File: config.mk
export PLATFORM = asap7
export DESIGN_NAME = pbit_gibbs_sampler
export DESIGN_NICKNAME = d
export VERILOG_FILES = /design/src/rtl/pbit_gibbs_sampler.sv
export SDC_FILE = /design/constraint.sdc
export NUM_CORES = 1
export LEC_CHECK = 0
export ABC_AREA = 1
export BUFFER_PORTS_ARGS = -buffer_cell BUFx4_ASAP7_75t_R
export CAP_MARGIN = 20
export CORE_UTILIZATION = 45
export CORNER = BC
export DETAILED_ROUTE_END_ITERATION = 7
export PLACE_DENSITY = 0.62
export SLEW_MARGIN = 20
export SYNTH_ARGS = -nofsm -noshare
export SYNTH_HDL_FRONTEND = slang
export SYNTH_HIERARCHICAL = 1
export SYNTH_MINIMUM_KEEP_SIZE = 0
export SYNTH_SLANG_ARGS = --single-unit
File: constraint.sdc
# times in ps, capacitances in fF
create_clock -name clk -period 770 [get_ports clk]
set_input_delay 38.5 -clock clk [delete_from_list [all_inputs] [get_ports clk]]
set_output_delay 38.5 -clock clk [all_outputs]
set_load 1 [all_outputs]
File: src/rtl/pbit_gibbs_sampler.sv
// Gibbs-style p-bit update stage: sweeps nodes one per cycle, maps the gate
// activation through a sigmoid LUT and samples each bit against a Galois LFSR.

module pbit_cell (
  input  logic clk,
  input  logic rst,
  input  logic upd,
  input  logic clamp_en,
  input  logic clamp_val,
  input  logic smp,
  output logic q
);
  always_ff @(posedge clk) begin
    if (rst)      q <= 1'b0;
    else if (upd) q <= clamp_en ? clamp_val : smp;
  end
endmodule

module pbit_gibbs_sampler #(
  parameter int              N_NODES = 4,
  parameter int              IDX_W   = 2,
  parameter int              LFSR_W  = 16,
  parameter logic [LFSR_W-1:0] SEED  = 16'hACE1
) (
  input  logic               clk,
  input  logic               rst,
  input  logic               start,
  input  logic [7:0]         num_sweeps,
  input  logic [1:0]         beta_shift,
  input  logic [N_NODES-1:0] clamp_en,
  input  logic [N_NODES-1:0] clamp_val,
  input  logic [3:0]         act_in,
  output logic [IDX_W-1:0]   node_sel,
  output logic [N_NODES-1:0] state,
  output logic               busy,
  output logic               done,
  output logic [7:0]         sweep_cnt
);
  typedef enum logic [1:0] {IDLE, SAMPLE, DONE} fsm_t;
  typedef struct packed {
    logic [7:0] target;
    logic [1:0] beta;
  } run_cfg_t;

  fsm_t              fsm_q, fsm_d;
  run_cfg_t          cfg_q;
  logic [LFSR_W-1:0] lfsr_q, lfsr_nxt;
  logic signed [7:0] act_ext, scaled_w;
  logic signed [3:0] scaled_sat;
  logic [3:0]        lut_idx;
  logic [7:0]        prob, rnd;
  logic              smp_bit, sampling, last_node, last_sweep;

  // Widen before shifting so |act|*8 cannot wrap before saturation.
  assign act_ext  = {{4{act_in[3]}}, act_in};
  assign scaled_w = act_ext <<< cfg_q.beta;

  always_comb begin
    scaled_sat = scaled_w[3:0];
    if (scaled_w > 8'sd7)       scaled_sat = 4'sd7;
    else if (scaled_w < -8'sd8) scaled_sat = -4'sd8;
  end

  // Offset-binary index: x+8 is the signed value with its MSB flipped.
  assign lut_idx = {~scaled_sat[3], scaled_sat[2:0]};

  always_comb begin
    prob = 8'd0;
    case (lut_idx)
      4'd0:  prob = 8'd0;
      4'd1:  prob = 8'd0;
      4'd2:  prob = 8'd1;
      4'd3:  prob = 8'd2;
      4'd4:  prob = 8'd5;
      4'd5:  prob = 8'd12;
      4'd6:  prob = 8'd30;
      4'd7:  prob = 8'd69;
      4'd8:  prob = 8'd128;
      4'd9:  prob = 8'd187;
      4'd10: prob = 8'd225;
      4'd11: prob = 8'd244;
      4'd12: prob = 8'd251;
      4'd13: prob = 8'd254;
      4'd14: prob = 8'd255;
      4'd15: prob = 8'd255;
      default: prob = 8'd0;
    endcase
  end

  assign rnd        = lfsr_q[7:0];
  assign smp_bit    = rnd < prob;
  assign lfsr_nxt   = lfsr_q[0] ? ((lfsr_q >> 1) ^ LFSR_W'(16'hB400)) : (lfsr_q >> 1);
  assign sampling   = (fsm_q == SAMPLE);
  assign last_node  = (node_sel == IDX_W'(N_NODES-1));
  assign last_sweep = last_node && ((sweep_cnt + 8'd1) == cfg_q.target);
  assign busy       = sampling;
  assign done       = (fsm_q == DONE);

  always_ff @(posedge clk) begin
    if (rst) fsm_q <= IDLE;
    else     fsm_q <= fsm_d;
  end

  always_comb begin
    fsm_d = fsm_q;
    case (fsm_q)
      IDLE:    if (start) fsm_d = (num_sweeps != 8'd0) ? SAMPLE : DONE;
      SAMPLE:  if (last_sweep) fsm_d = DONE;
      DONE:    fsm_d = IDLE;
      default: fsm_d = IDLE;
    endcase
  end

  always_ff @(posedge clk) begin
    if (rst) begin
      cfg_q     <= '0;
      node_sel  <= '0;
      sweep_cnt <= 8'd0;
      lfsr_q    <= SEED;
    end else begin
      case (fsm_q)
        IDLE: if (start) begin
          sweep_cnt <= 8'd0;
          node_sel  <= '0;
          if (num_sweeps != 8'd0) cfg_q <= '{target: num_sweeps, beta: beta_shift};
        end
        SAMPLE: begin
          lfsr_q <= lfsr_nxt;
          if (last_node) begin
            node_sel  <= '0;
            sweep_cnt <= sweep_cnt + 8'd1;
          end else begin
            node_sel  <= node_sel + IDX_W'(1);
          end
        end
        default: ;
      endcase
    end
  end

  for (genvar k = 0; k < N_NODES; k++) begin : g_cell
    pbit_cell u_cell (
      .clk       (clk),
      .rst       (rst),
      .upd       (sampling && (node_sel == IDX_W'(k))),
      .clamp_en  (clamp_en[k]),
      .clamp_val (clamp_val[k]),
      .smp       (smp_bit),
      .q         (state[k])
    );
  end
endmodule

==> flow_summary.rst, run 1 <==
.. list-table::
   :header-rows: 1

   * - Metric
     - Value
   * - Top Family by Delay on Critical Path
     - compound AO/OA/AOI/OAI gates
   * - Number of warnings reported in the yosys synthesis log
     - 36
   * - Clock Tree Root
     - BUFx2
   * - Floorplan die area
     - 137.6 um2
   * - Number of buffers inserted by hold repair at cts
     - 0
   * - Leading cell type in the layout, fill and taps excluded
     - INVx1
   * - Routed wirelength normalized by instance count
     - 1.607 um
   * - Xor/xnor cell area share of the yosys netlist
     - 6.776%
   * - Total routed wire length on the M2 layer
     - ~350 um
   * - Placement Rows
     - 35
   * - Number of optimization iterations in the first detailed-route pass
     - 3
   * - Fill count
     - 512
   * - Fin Setup TNS
     - 0 ps
   * - Endpoint of the lowest-slack register-to-register path
     - g_cell[3].u_cell/q$_SDFFE_PP0P_
   * - Number of sinks driven by the clock tree
     - 42
   * - Total Routing Usage GR
     - around 7%
   * - FF/Latch Area
     - between 10 and 15 um2
   * - Commonest cells after routing, fill and taps aside
     - INVx1, DFFHQNx1, BUFx4
   * - Filler-free cell count of the finished design
     - 460
   * - Number of buffers inserted to repair setup after CTS
     - 0
   * - Global placer's final weighted congestion
     - 0.5433
   * - Clock slew seen by the registers of the worst setup and hold paths
     - between 20 and 30 ps
   * - Vias in the first global route
     - roughly 2800
   * - Setup crit end kind
     - flip-flop
   * - Areal power density over the cells
     - 5035 nW/um2
   * - Worst slew margin
     - between 50 and 60%
   * - Arrival time of data at the critical path endpoint
     - slightly below 400 ps
   * - R2R cell count
     - 13
   * - Dominant combinational cell family by area after synthesis
     - compound AO/OA/AOI/OAI gates
   * - Type of origin of the critical path
     - flip-flop
   * - Post-synthesis instance area
     - 42.60 um2
   * - Run status
     - finished, final reports clean
   * - Simple logic cell fraction of the synthesized area
     - 23.75%
   * - Critical path's most frequent cell
     - AOI21x1
   * - Peak supply drop
     - approximately 1800 uV
   * - Multi-input gate area in the final layout
     - 26.24 um2
   * - Initial Utilization
     - 46.64%
   * - Class of the tightest hold or removal check
     - in2reg
   * - Global-route wire length before repair
     - roughly 1300 um
   * - Critical-path top delay cell
     - DFFHQNx1
   * - Worst R2R Setup Slack
     - between 400 and 500 ps
   * - DRC violation count after routing
     - 0
   * - Post-synth ARST share
     - 0%
   * - Vias after detailed routing
     - 2882
   * - Pin count of the biggest net entering global routing
     - 31
   * - DPL Wire Length
     - around 570 um
   * - Post-synthesis cell type count
     - 29
   * - Cells after synthesis
     - roughly 360
   * - Hold violation count in the final report
     - 0
   * - Number of resized instances in the post-cts repair step
     - 0
   * - Global route overflow
     - 0
   * - Count of state elements after synthesis
     - 42
   * - Launch point of the worst path
     - cfg_q[0]$_SDFFE_PP0P_
   * - Stages on worst setup path
     - 13
   * - Final Critical Period
     - 359.4 ps
   * - Total number of nets in the final design
     - approximately 410
   * - Buffering stage count on the worst path with inverters included
     - 0
   * - Amount of wire on M3 after detailed routing
     - approximately 300 um
   * - Cell-by-cell listing of the critical path
     - NAND2x1 > AOI21x1 > AOI21x1 > AOI21x1 > AOI21x1 > NAND2x2 > NAND2x2 > AOI211x1 > NAND2x1 > NOR3x1 > AOI21x1 > AOI21x1 > AOI21x1
   * - Die extent in y
     - about 12 um
   * - Worst-path fanout max
     - 15
   * - Post-Route WL
     - roughly 740 um
   * - Clk_skew
     - about 3.3 ps
   * - Core Box Area
     - roughly 91 um2
   * - Proportion of synthesized chip area in sequential cells
     - 28.75%
   * - Unrepaired setup endpoints after global routing
     - no
   * - Critical path endpoint
     - g_cell[3].u_cell/q$_SDFFE_PP0P_
   * - Antenna-violating nets left
     - 0
   * - Worst-skew pair later-pin latency
     - 40 ps
   * - Growth of design area from synthesis to finish
     - 14.03%
   * - Via density per instance
     - approximately 6.3
   * - Number of buffers created by CTS
     - 5
   * - Leakage power of the design
     - ~30 nW
   * - Width of the chip
     - 11.73 um
   * - Required arrival time at the worst endpoint
     - 803 ps
   * - Maximum achievable frequency
     - ~2800 MHz
   * - Antenna Cells
     - 0
   * - Setup violators final
     - 0
   * - Fraction of final layout cells with drive strength greater than 1
     - 32.05%
   * - Adder-Cell Fraction of Synth Area
     - 0%
   * - Pins over their slew limit
     - 0
   * - Syn_nets
     - 381
   * - Slowest Stage Delay on Critical Path
     - between 80 and 90 ps
   * - Critical path class
     - reg2reg
   * - Number of input and output port buffers inserted
     - 40
   * - Num ports
     - between 40 and 50
   * - Htree depth
     - 2
   * - Worst reg2reg startpoint
     - cfg_q[0]$_SDFFE_PP0P_
   * - Post-synthesis compound-gate area fraction
     - a little under a third
   * - Max-cap violations
     - 0
   * - Most used DFF post-synth
     - DFFHQNx1
   * - Mean instance size in the synthesized netlist
     - roughly 0.12 um2
   * - TritonCTS clock tree
     - done
   * - Cells after DPL
     - around 450
   * - Number of DRC violations after detailed-routing iteration 0
     - 61
   * - M4 wirelength from detailed routing
     - 58 um
   * - Slew @ Worst Pin
     - 154.8 ps
   * - Max Buffers Root-to-Sink
     - 2
   * - Tcrit/Tclk final
     - between 40% and 50%
==> worst min path at each step <==
| stage | start | end | slack [ps] | cells after the start |
|---|---|---|---|---|
| after floorplan | lfsr_q[11]$_SDFFE_PP1P_ | lfsr_q[11]$_SDFFE_PP1P_ | 36 | 1 |
| after global placement | lfsr_q[11]$_SDFFE_PP1P_ | lfsr_q[11]$_SDFFE_PP1P_ | 37 | 1 |
| after detailed placement | lfsr_q[11]$_SDFFE_PP1P_ | lfsr_q[11]$_SDFFE_PP1P_ | 37 | 1 |
| after CTS | rst | fsm_q[0]$_SDFFE_PP0P_ | 14 | 2 |
| after global routing | beta_shift[1] | cfg_q[1]$_SDFFE_PP0P_ | 13 | 2 |
| final | clamp_en[0] | g_cell[0].u_cell/q$_SDFFE_PP0P_ | 15 | 3 |
==> tightest hold or removal path, delay by kind of cell <==
family | cells | cell delay, ps
AND/OR/NAND/NOR | 1 | 7
buffers and inverters | 1 | 16
AO/OA/AOI/OAI | 1 | 7
==> registers in the layout, summed over array words and instances (netlist names) <==
name             count
g_cell.u_cell/q      4
lfsr_q              16
sweep_cnt            8
fsm_q                2
node_sel             2
cfg_q               10
==> cells in the mapped netlist, types with 2 or more instances <==
library cell	instances	area (um2)
INVx1	50	2.187
DFFHQNx1	42	12.25
NAND2x1	35	3.062
AOI21x1	33	3.849
OAI21x1	28	3.266
NOR2x1	22	1.925
AO21x1	21	1.837
OA21x2	21	2.143
XOR2x2	17	2.726
AND2x2	16	1.400
AND3x1	13	1.137
BUFx2	9	0.6561
OA211x2	9	1.050
NAND3x1	8	1.283
AO22x1	7	0.9185
INVx3	5	0.3645
NAND2x2	4	0.5832
BUFx6f	3	0.4374
INVx2	2	0.1166
NOR3x1	2	0.3208
==> power by group <==
group	switching [W]	leakage, nW	internal [W]
clock	0.0000288	0.989	0.0000380
combinational	0.0000441	22.5	0.0000346
sequential	0.00000781	6.60	0.0000912
total	0.0000807	30.1	0.000164
==> cell type report <==
type	count	share of cell area, %
Clock buffer	8	2.371
Inverter	58	5.792
Multi-Input combinational cell	242	54.02
Sequential cell	42	25.21
Tap cell	70	4.202
Timing Repair Buffer	40	8.403
==> kinds of logic (layout without fill, tap and decap cells) <==
family,count (synthesis),after routing
AOI/OAI and AO/OA,120,120
xor gates and xnor gates,18,18
buffers and inverters,72,106
DFF,42,42
and+or+nand+nor,104,104
==> per-layer routing <==
layer / share of wire (%) / GRT usage [%] / vias up
M7: 0 / 0 / -
M6: 0 / 0 / 0
M5: 3.2 / 1.643 / 0
M4: 7.8 / 2.646 / 26
M3: 41 / 11.88 / 100
M2: 47 / 17.65 / 1528
M1: - / - / 1228
==> metrics by stage <==
stage | utilization [%] | power (W) | worst slack, ps | area, um2 | hold WS, ps
after CTS | 53.18 | 0.0002458 | 411.6 | 48.58 | 14.10
final | 53.18 | 0.0002446 | 410.6 | 48.58 | 14.66
after global routing | 53.18 | 0.0002523 | 395.1 | 48.58 | 12.81
after detailed placement | 51.92 | 0.0001813 | 411.0 | 47.43 | 37.25
after global placement | 51.92 | 0.0001812 | 415.7 | 47.43 | 37.15
after floorplan | - | 0.0001701 | 485.5 | 42.60 | 36.04
Note: power is estimated with default switching activity, not from simulation.
==> run 2, diff against run 1 <==
- ABC_AREA: 1 -> 0
- PLACE_DENSITY: 0.62 -> 0.65
- clock period: 770 -> 298 ps (I/O delays scaled with it)
==> run 2 against run 1 <==
  * Highest routed layer unchanged
  * Clock-buffer cell count fell by 1
  * Cell area is 5.9% lower
  * Core utilization up 0.41 points
  * Hold slack got worse by 13 ps
==> flow_summary.rst, run 2 <==
.. list-table::
   :header-rows: 1

   * - Metric
     - Value
   * - Run status
     - finished, final reports clean (unchanged)
   * - Post-synthesis cell type count
     - 40 (was 29)
   * - Clock Tree Root
     - BUFx2 (unchanged)
   * - Most frequent cells after synthesis
     - DFFHQNx1, NAND2x1, INVx1 (was INVx1, DFFHQNx1, NAND2x1)
   * - Routed wirelength normalized by instance count
     - 1.658 um (was 1.607 um)
   * - Via density per instance
     - 6.646 (was 6.265)
   * - Fin Setup TNS
     - 0 ps (unchanged)
   * - Slew @ Worst Pin
     - 103.6 ps (was 154.8 ps)
   * - Overall power of the completed layout
     - 0.0005264 W (was 0.0002446 W)
   * - Peak supply drop
     - 5574 uV (was 1753 uV)
   * - Core Box Area
     - 85.26 um2 (was 91.34 um2)
   * - Number of input and output port buffers inserted
     - 40 (unchanged)
   * - TritonCTS clock tree
     - done (unchanged)
   * - Cell-by-cell listing of the critical path
     - INVx1 > AND3x1 > OR2x2 > AO222x2 > XNOR2x2 > OR5x1 > OA211x2 > INVx1 > OA211x2 > AOI211x1 (was NAND2x1 > AOI21x1 > AOI21x1 > AOI21x1 > AOI21x1 > NAND2x2 > NAND2x2 > AOI211x1 > NAND2x1 > NOR3x1 > AOI21x1 > AOI21x1 > AOI21x1)
   * - Max Buffers Root-to-Sink
     - 2 (unchanged)
   * - Fraction of final layout cells with drive strength greater than 1
     - 44.01% (was 32.05%)
   * - Leading cell types by total area after synthesis
     - DFFHQNx1, NAND2x1, OA211x2, AO21x1, XNOR2x2 (was DFFHQNx1, AOI21x1, OAI21x1, NAND2x1, XOR2x2)
   * - Critical-path top delay cell
     - DFFHQNx1 (unchanged)
   * - Clk_skew
     - 4.076 ps (was 3.300 ps)
   * - Worst-path fanout max
     - 6 (was 15)
   * - Pins over their slew limit
     - 0 (unchanged)
   * - Max-cap violations
     - 0 (unchanged)
   * - Pin count of the biggest net entering global routing
     - 23 (was 31)
   * - Vias in the first global route
     - 2681 (was 2770)
   * - Areal power density over the cells
     - 11520 nW/um2 (was 5035 nW/um2)
   * - Total number of nets in the final design
     - 383 (was 414)
   * - Flip-flop count of the largest register, all copies and words added
     - 16 (unchanged)
   * - Largest registers
     - lfsr_q: 16 flops, cfg_q: 10 flops, sweep_cnt: 8 flops (unchanged)
   * - Growth of design area from synthesis to finish
     - 16.46% (was 14.03%)
   * - Hold violation count in the final report
     - 0 (unchanged)
   * - Number of buffers created by CTS
     - 5 (unchanged)
   * - Antenna Cells
     - 0 (unchanged)
   * - Die extent in y
     - 11.34 um (was 11.73 um)
   * - Number of buffers inserted to repair setup after CTS
     - 0 (unchanged)
   * - Htree depth
     - 2 (unchanged)
   * - Initial Utilization
     - 46.02% (was 46.64%)
   * - Buffering stage count on the worst path with inverters included
     - 2 (was 0)
   * - Hold Worst Slack
     - 1.831 ps (was 14.66 ps)
   * - Antenna-violating nets left
     - 0 (unchanged)
   * - Most used DFF post-synth
     - DFFHQNx1 (unchanged)
   * - Number of warnings reported in the yosys synthesis log
     - 36 (unchanged)
   * - Total Routing Usage GR
     - 7.113% (was 6.889%)
   * - Placement Rows
     - 34 (was 35)
   * - Post-Route WL
     - 708 um (was 739 um)
   * - Leading cell type in the layout, fill and taps excluded
     - DFFHQNx1 (was INVx1)
   * - DPL Wire Length
     - 507.8 um (was 570.3 um)
   * - Count leader, synth
     - DFFHQNx1 (was INVx1)
   * - Cells after synthesis
     - 315 (was 356)
   * - Setup crit end kind
     - flip-flop (unchanged)
   * - Number of sinks driven by the clock tree
     - 42 (unchanged)
   * - Slowest Stage Delay on Critical Path
     - 55 ps (was 90 ps)
   * - Mean instance size in the synthesized netlist
     - 0.1246 um2 (was 0.1197 um2)
   * - Leakage power of the design
     - 29.71 nW (was 30.11 nW)
   * - Top Family by Delay on Critical Path
     - compound AO/OA/AOI/OAI gates (unchanged)
   * - Number of buffers inserted by hold repair at cts
     - 12 (was 0)
   * - Syn_nets
     - 340 (was 381)
   * - Final Critical Period
     - 262.5 ps (was 359.4 ps)
   * - Largest area contributor in the synthesized netlist
     - DFFHQNx1 (unchanged)
   * - Clock slew seen by the registers of the worst setup and hold paths
     - 30 ps (was 29 ps)
   * - Tcrit/Tclk final
     - 88.07% (was 46.68%)
   * - Count of state elements after synthesis
     - 42 (unchanged)
   * - Required arrival time at the worst endpoint
     - 336 ps (was 803 ps)
   * - Number of DRC violations after detailed-routing iteration 0
     - 87 (was 61)
   * - DRC violation count after routing
     - 0 (unchanged)
   * - Worst-skew pair later-pin latency
     - 41 ps (was 40 ps)
   * - Maximum achievable frequency
     - 3810 MHz (was 2782 MHz)
   * - Critical path class
     - reg2reg (unchanged)
   * - Number of resized instances in the post-cts repair step
     - 0 (unchanged)
   * - Type of origin of the critical path
     - flip-flop (unchanged)
   * - Biggest register
     - lfsr_q (unchanged)
   * - Commonest cells after routing, fill and taps aside
     - DFFHQNx1, BUFx4, NAND2x1 (was INVx1, DFFHQNx1, BUFx4)
   * - Global-route wire length before repair
     - 1187 um (was 1253 um)
   * - Post-synthesis instance area
     - 39.24 um2 (was 42.60 um2)
   * - Global placer's final weighted congestion
     - 0.5139 (was 0.5433)
   * - Worst slew margin
     - 67.62% (was 51.62%)
   * - Num ports
     - 41 (unchanged)
   * - Class of the tightest hold or removal check
     - in2reg (unchanged)
   * - Vias after detailed routing
     - 2838 (was 2882)
   * - Proportion of synthesized chip area in sequential cells
     - 31.22% (was 28.75%)
   * - Number of optimization iterations in the first detailed-route pass
     - 4 (was 3)
   * - Setup violators final
     - 0 (unchanged)
   * - Global route overflow
     - 0 (unchanged)
   * - Unrepaired setup endpoints after global routing
     - no (unchanged)
   * - Floorplan die area
     - 128.5 um2 (was 137.6 um2)
   * - Width of the chip
     - 11.34 um (was 11.73 um)
   * - Post-synth ARST share
     - 0% (unchanged)
   * - Share of the synthesized area in the top cell type
     - 31.22% (was 28.75%)
   * - Arrival time of data at the critical path endpoint
     - 300 ps (was 393 ps)
-- run 2: cell count changes after synthesis, sizes merged, moves of 8 or more --
cell,previous run,this run
AO21,21,30
AOI21,33,7
INV,58,40
NAND3,8,0
NOR2,22,5
OA211,9,25
OAI21,28,2
OR3,0,12
XNOR2,1,15
XOR2,17,6
-- run 2: final timing paths --
kind,start,endpoint,slack [ps],cells after the start
worst max-delay path,cfg_q[0]$_SDFFE_PP0P_,g_cell[1].u_cell/q$_SDFFE_PP0P_,36,10
worst min register to register,g_cell[0].u_cell/q$_SDFFE_PP0P_,g_cell[0].u_cell/q$_SDFFE_PP0P_,41,1
worst min-delay path,rst,sweep_cnt[1]$_SDFFE_PP0P_,2,2
worst max register to register,cfg_q[0]$_SDFFE_PP0P_,g_cell[1].u_cell/q$_SDFFE_PP0P_,36,10
-- run 2: metrics by stage --
stage          cells  area, um2  util, %  setup WS [ps]
4_1_cts          426      45.62    53.51          36.21
5_1_grt          427      45.69    53.59          27.58
3_3_place_gp     406      43.80    51.37          32.36
3_5_place_dp     406      43.80    51.37          32.85
6_report         427      45.69    53.59          35.54
2_1_floorplan    315      39.23        -          48.27
-- run 2: cell type report --
| type | count | area, um2 |
|---|---|---|
| clock inverters | 1 | 0.07290 |
| fillers | 437 | 39.57 |
| well taps | 68 | 1.983 |
| multi-input cells | 213 | 23.28 |
| inverters | 40 | 1.939 |
| repair buffers | 56 | 5.293 |
| flip-flops and latches | 42 | 12.25 |
| clock buffers | 7 | 0.8748 |
-- run 2: worst register-to-register path, delay by kind of cell (launching register included) --
kind	cells	stage delay, ps
and+or+nand+nor	3	70
buffers and inverters	2	36
DFF	1	55
xor gates and xnor gates	1	25
AOI/OAI and AO/OA	4	75
-- run 2: power breakdown --
part	internal, W	switching [W]	leakage (nW)
Sequential	0.000228	0.0000152	6.57
Combinational	0.0000782	0.0000562	22.4
Clock	0.0000737	0.0000748	0.766
-- run 2: cell families after synthesis --
family / Yosys count / share of synthesized area (%)
AO/OA/AOI/OAI: 96 / 27.31
XOR/XNOR: 21 / 8.658
adder cells (fa/ha/maj): 1 / 0.3344
buffers and inverters: 60 / 9.439
flip-flops: 42 / 31.22
AND/OR/NAND/NOR: 95 / 23.04
-- run 2: metal layers --
metal  GRT usage [%]  vias up  routed length, um
M7                 0        -                  0
M6                 0        0                  0
M5             1.532        0                 16
M4             2.473       23                 56
M3             13.46      134                332
M2             17.26     1516                302
M1                 -     1165                  -
==> run 3, diff against run 2 <==
- CORE_UTILIZATION: 45 -> 40
- PLACE_DENSITY: 0.65 -> 0.59
==> run 3 against run 2 <==
  * Combinational power is essentially flat
  * Highest routed layer unchanged
  * Core utilization shrank 5.7 points
  * Maximum frequency grew 4.0%
  * Power shrank 4.1%
  * First-iteration DRC count shrank 38%
  * Largest cell class unchanged
  * Sequential share of layout area is essentially flat
  * Clock power shrank 15%
==> flow_summary.rst, run 3 (synthesis gave the netlist of run 2 again) <==
.. list-table::
   :header-rows: 1

   * - Metric
     - Value
   * - Placement-stage cell area
     - 44.00 um2 (was 43.80 um2)
   * - Htree depth
     - 2 (unchanged)
   * - Vias in the first global route
     - 2686 (was 2681)
   * - Number of resized instances in the post-cts repair step
     - 0 (unchanged)
   * - Placement Rows
     - 36 (was 34)
   * - Peak supply drop
     - 3398 uV (was 5574 uV)
   * - Biggest register
     - lfsr_q (unchanged)
   * - Required arrival time at the worst endpoint
     - 336 ps (about the same)
   * - Cell-internal power
     - 0.0003641 W (was 0.0003801 W)
   * - Pins over their slew limit
     - 0 (unchanged)
   * - Tcrit/Tclk final
     - 84.65% (was 88.07%)
   * - Clk_skew
     - 3.206 ps (was 4.076 ps)
   * - Fraction of final layout cells with drive strength greater than 1
     - 44.17% (was 44.01%)
   * - Hold Path Sink
     - sweep_cnt[1]$_SDFFE_PP0P_ (unchanged)
   * - Top Family by Delay on Critical Path
     - compound AO/OA/AOI/OAI gates (unchanged)
   * - Arrival time of data at the critical path endpoint
     - 290 ps (was 300 ps)
   * - Number of optimization iterations in the first detailed-route pass
     - 3 (was 4)
   * - Routed wirelength normalized by instance count
     - 1.667 um (was 1.658 um)
   * - Buffering stage count on the worst path with inverters included
     - 2 (unchanged)
   * - Filler-free cell count of the finished design
     - 432 (was 427)
   * - Final standard cell area without fillers
     - 45.74 um2 (was 45.69 um2)
   * - Antenna Cells
     - 0 (unchanged)
   * - TritonCTS clock tree
     - done (unchanged)
   * - Number of buffers created by CTS
     - 5 (unchanged)
   * - Setup crit end kind
     - flip-flop (unchanged)
   * - Critical-path top delay cell
     - DFFHQNx1 (unchanged)
   * - Post-Route WL
     - 720 um (was 708 um)
   * - Flip-flop count of the largest register, all copies and words added
     - 16 (unchanged)
   * - R2R cell count
     - 10 (unchanged)
   * - Number of buffers inserted to repair setup after CTS
     - 0 (unchanged)
   * - DRC violation count after routing
     - 0 (unchanged)
   * - Net Sw Power
     - 0.0001407 W (was 0.0001462 W)
   * - Leakage power of the design
     - 29.68 nW (was 29.71 nW)
   * - Proportion of power drawn by flip-flops and latches
     - 48.0% (was 46.3%)
   * - Number of buffers inserted by hold repair at cts
     - 13 (was 12)
   * - Worst-path fanout max
     - 6 (unchanged)
   * - Global-route wire length before repair
     - 1193 um (was 1187 um)
   * - Number of input and output port buffers inserted
     - 40 (unchanged)
   * - Leading cell type in the layout, fill and taps excluded
     - DFFHQNx1 (unchanged)
   * - Total number of nets in the final design
     - 384 (was 383)
   * - Number of DRC violations after detailed-routing iteration 0
     - 54 (was 87)
   * - Via density per instance
     - 6.542 (was 6.646)
   * - Setup violators final
     - 0 (unchanged)
   * - Cells after DPL
     - 411 (was 406)
   * - Clock slew seen by the registers of the worst setup and hold paths
     - 28 ps (was 30 ps)
   * - Slew @ Worst Pin
     - 105.7 ps (was 103.6 ps)
   * - Class of the tightest hold or removal check
     - in2reg (unchanged)
   * - Hold path start
     - rst (unchanged)
   * - Pre-CTS setup slack
     - 43.24 ps (was 32.85 ps)
   * - Cell-by-cell listing of the critical path
     - INVx1 > AND3x1 > OR2x2 > AO222x2 > XNOR2x2 > OR5x1 > OA211x2 > INVx1 > OA211x2 > AOI211x1 (unchanged)
   * - Part of the total power dissipated in the clock network
     - 25.2% (was 28.2%)
   * - Total Routing Usage GR
     - 6.434% (was 7.113%)
   * - Critical path class
     - reg2reg (unchanged)
   * - Initial Utilization
     - 41.07% (was 46.02%)
   * - Sw Share
     - 27.88% (was 27.78%)
   * - Worst-skew pair later-pin latency
     - 39 ps (was 41 ps)
   * - Global route overflow
     - 0 (unchanged)
   * - Worst Hold Depth
     - 2 (unchanged)
   * - Type of origin of the critical path
     - flip-flop (unchanged)
   * - Unrepaired setup endpoints after global routing
     - no (unchanged)
   * - Number of sinks driven by the clock tree
     - 42 (unchanged)
   * - Width of the chip
     - 11.90 um (was 11.34 um)
   * - Post-route worst setup slack
     - 45.73 ps (was 35.54 ps)
   * - Antenna-violating nets left
     - 0 (unchanged)
   * - Final Critical Period
     - 252.3 ps (was 262.5 ps)
   * - Areal power density over the cells
     - 11040 nW/um2 (was 11520 nW/um2)
   * - Die extent in y
     - 11.90 um (was 11.34 um)
   * - Slowest Stage Delay on Critical Path
     - 49 ps (was 55 ps)
   * - Worst R2R Setup Slack
     - 46 ps (was 36 ps)
   * - Comb power frac
     - 26.8% (was 25.5%)
   * - Core Box Area
     - 95.53 um2 (was 85.26 um2)
   * - Worst reg2reg startpoint
     - cfg_q[0]$_SDFFE_PP0P_ (unchanged)
   * - Clock Tree Root
     - BUFx2 (unchanged)
   * - Maximum achievable frequency
     - 3964 MHz (was 3810 MHz)
   * - Max-cap violations
     - 0 (unchanged)
   * - Pin count of the biggest net entering global routing
     - 23 (unchanged)
   * - Floorplan die area
     - 141.7 um2 (was 128.5 um2)
   * - Growth of design area from synthesis to finish
     - 16.57% (was 16.46%)
   * - Commonest cells after routing, fill and taps aside
     - DFFHQNx1, BUFx4, NAND2x1 (unchanged)
   * - Vias after detailed routing
     - 2826 (was 2838)
   * - Hold violation count in the final report
     - 0 (unchanged)
   * - Run status
     - finished, final reports clean (unchanged)
   * - Endpoint of the lowest-slack register-to-register path
     - g_cell[1].u_cell/q$_SDFFE_PP0P_ (unchanged)
   * - Max Buffers Root-to-Sink
     - 2 (unchanged)
   * - Num ports
     - 41 (unchanged)
   * - Fin Setup TNS
     - 0 ps (unchanged)
   * - Global placer's final weighted congestion
     - 0.5394 (was 0.5139)
   * - Largest registers
     - lfsr_q: 16 flops, cfg_q: 10 flops, sweep_cnt: 8 flops (unchanged)
   * - Overall power of the completed layout
     - 0.0005048 W (was 0.0005264 W)
   * - DPL Wire Length
     - 517.5 um (was 507.8 um)
   * - Worst slew margin
     - 66.98% (was 67.62%)
-- run 3: cell count changes in the layout (fill, tap and decap cells not counted) --
cell	change
BUFx24	-1
BUFx4f	+1
INVx3	-1
BUFx3	+1
BUFx12	+1
-- run 3: worst max path at each step --
stage	depth (start not counted)	startpoint	slack (ps)	end
after global placement	10	cfg_q[0]$_SDFFE_PP0P_	44	g_cell[3].u_cell/q$_SDFFE_PP0P_
after floorplan	11	cfg_q[0]$_SDFFE_PP0P_	48	g_cell[3].u_cell/q$_SDFFE_PP0P_
after detailed placement	10	cfg_q[0]$_SDFFE_PP0P_	43	g_cell[0].u_cell/q$_SDFFE_PP0P_
after CTS	10	cfg_q[0]$_SDFFE_PP0P_	47	g_cell[1].u_cell/q$_SDFFE_PP0P_
final	10	cfg_q[0]$_SDFFE_PP0P_	46	g_cell[1].u_cell/q$_SDFFE_PP0P_
after global routing	10	cfg_q[0]$_SDFFE_PP0P_	37	g_cell[3].u_cell/q$_SDFFE_PP0P_
-- run 3: layout make-up --
class | count | area [um2]
inverter | 40 | 1.939
fill | 524 | 49.79
timing repair buffer | 57 | 5.380
tap | 72 | 2.100
multi-input combinational | 213 | 23.28
sequential | 42 | 12.25
clock buffer | 8 | 0.7873
-- run 3: power groups by stage --
stage | clock, W | sequential [W] | combinational [W]
after detailed placement | 0 | 0.000251 | 0.000132
after CTS | 0.000130 | 0.000242 | 0.000136
after floorplan | 0 | 0.000247 | 0.000114
final | 0.000127 | 0.000242 | 0.000135
after global placement | 0 | 0.000251 | 0.000132
after global routing | 0.000135 | 0.000243 | 0.000142
-- run 3: through the flow --
step | hold WS (ps) | util (%)
floorplan | 10.71 | -
global route | 0.6826 | 47.88
detailed placement | 40.16 | 46.06
global placement | 40.06 | 46.06
finish | 2.474 | 47.88
CTS | 0.4438 | 47.88
-- run 3: layer usage --
metal	track usage (%)	part of all wire, %	vias to the layer above	wire length (um)
M3	13.22	50	107	360
M7	0	0	-	0
M5	1.647	3.2	0	23
M6	0	0	0	0
M1	-	-	1167	-
M4	2.285	6.3	29	45
M2	14.08	40	1523	291
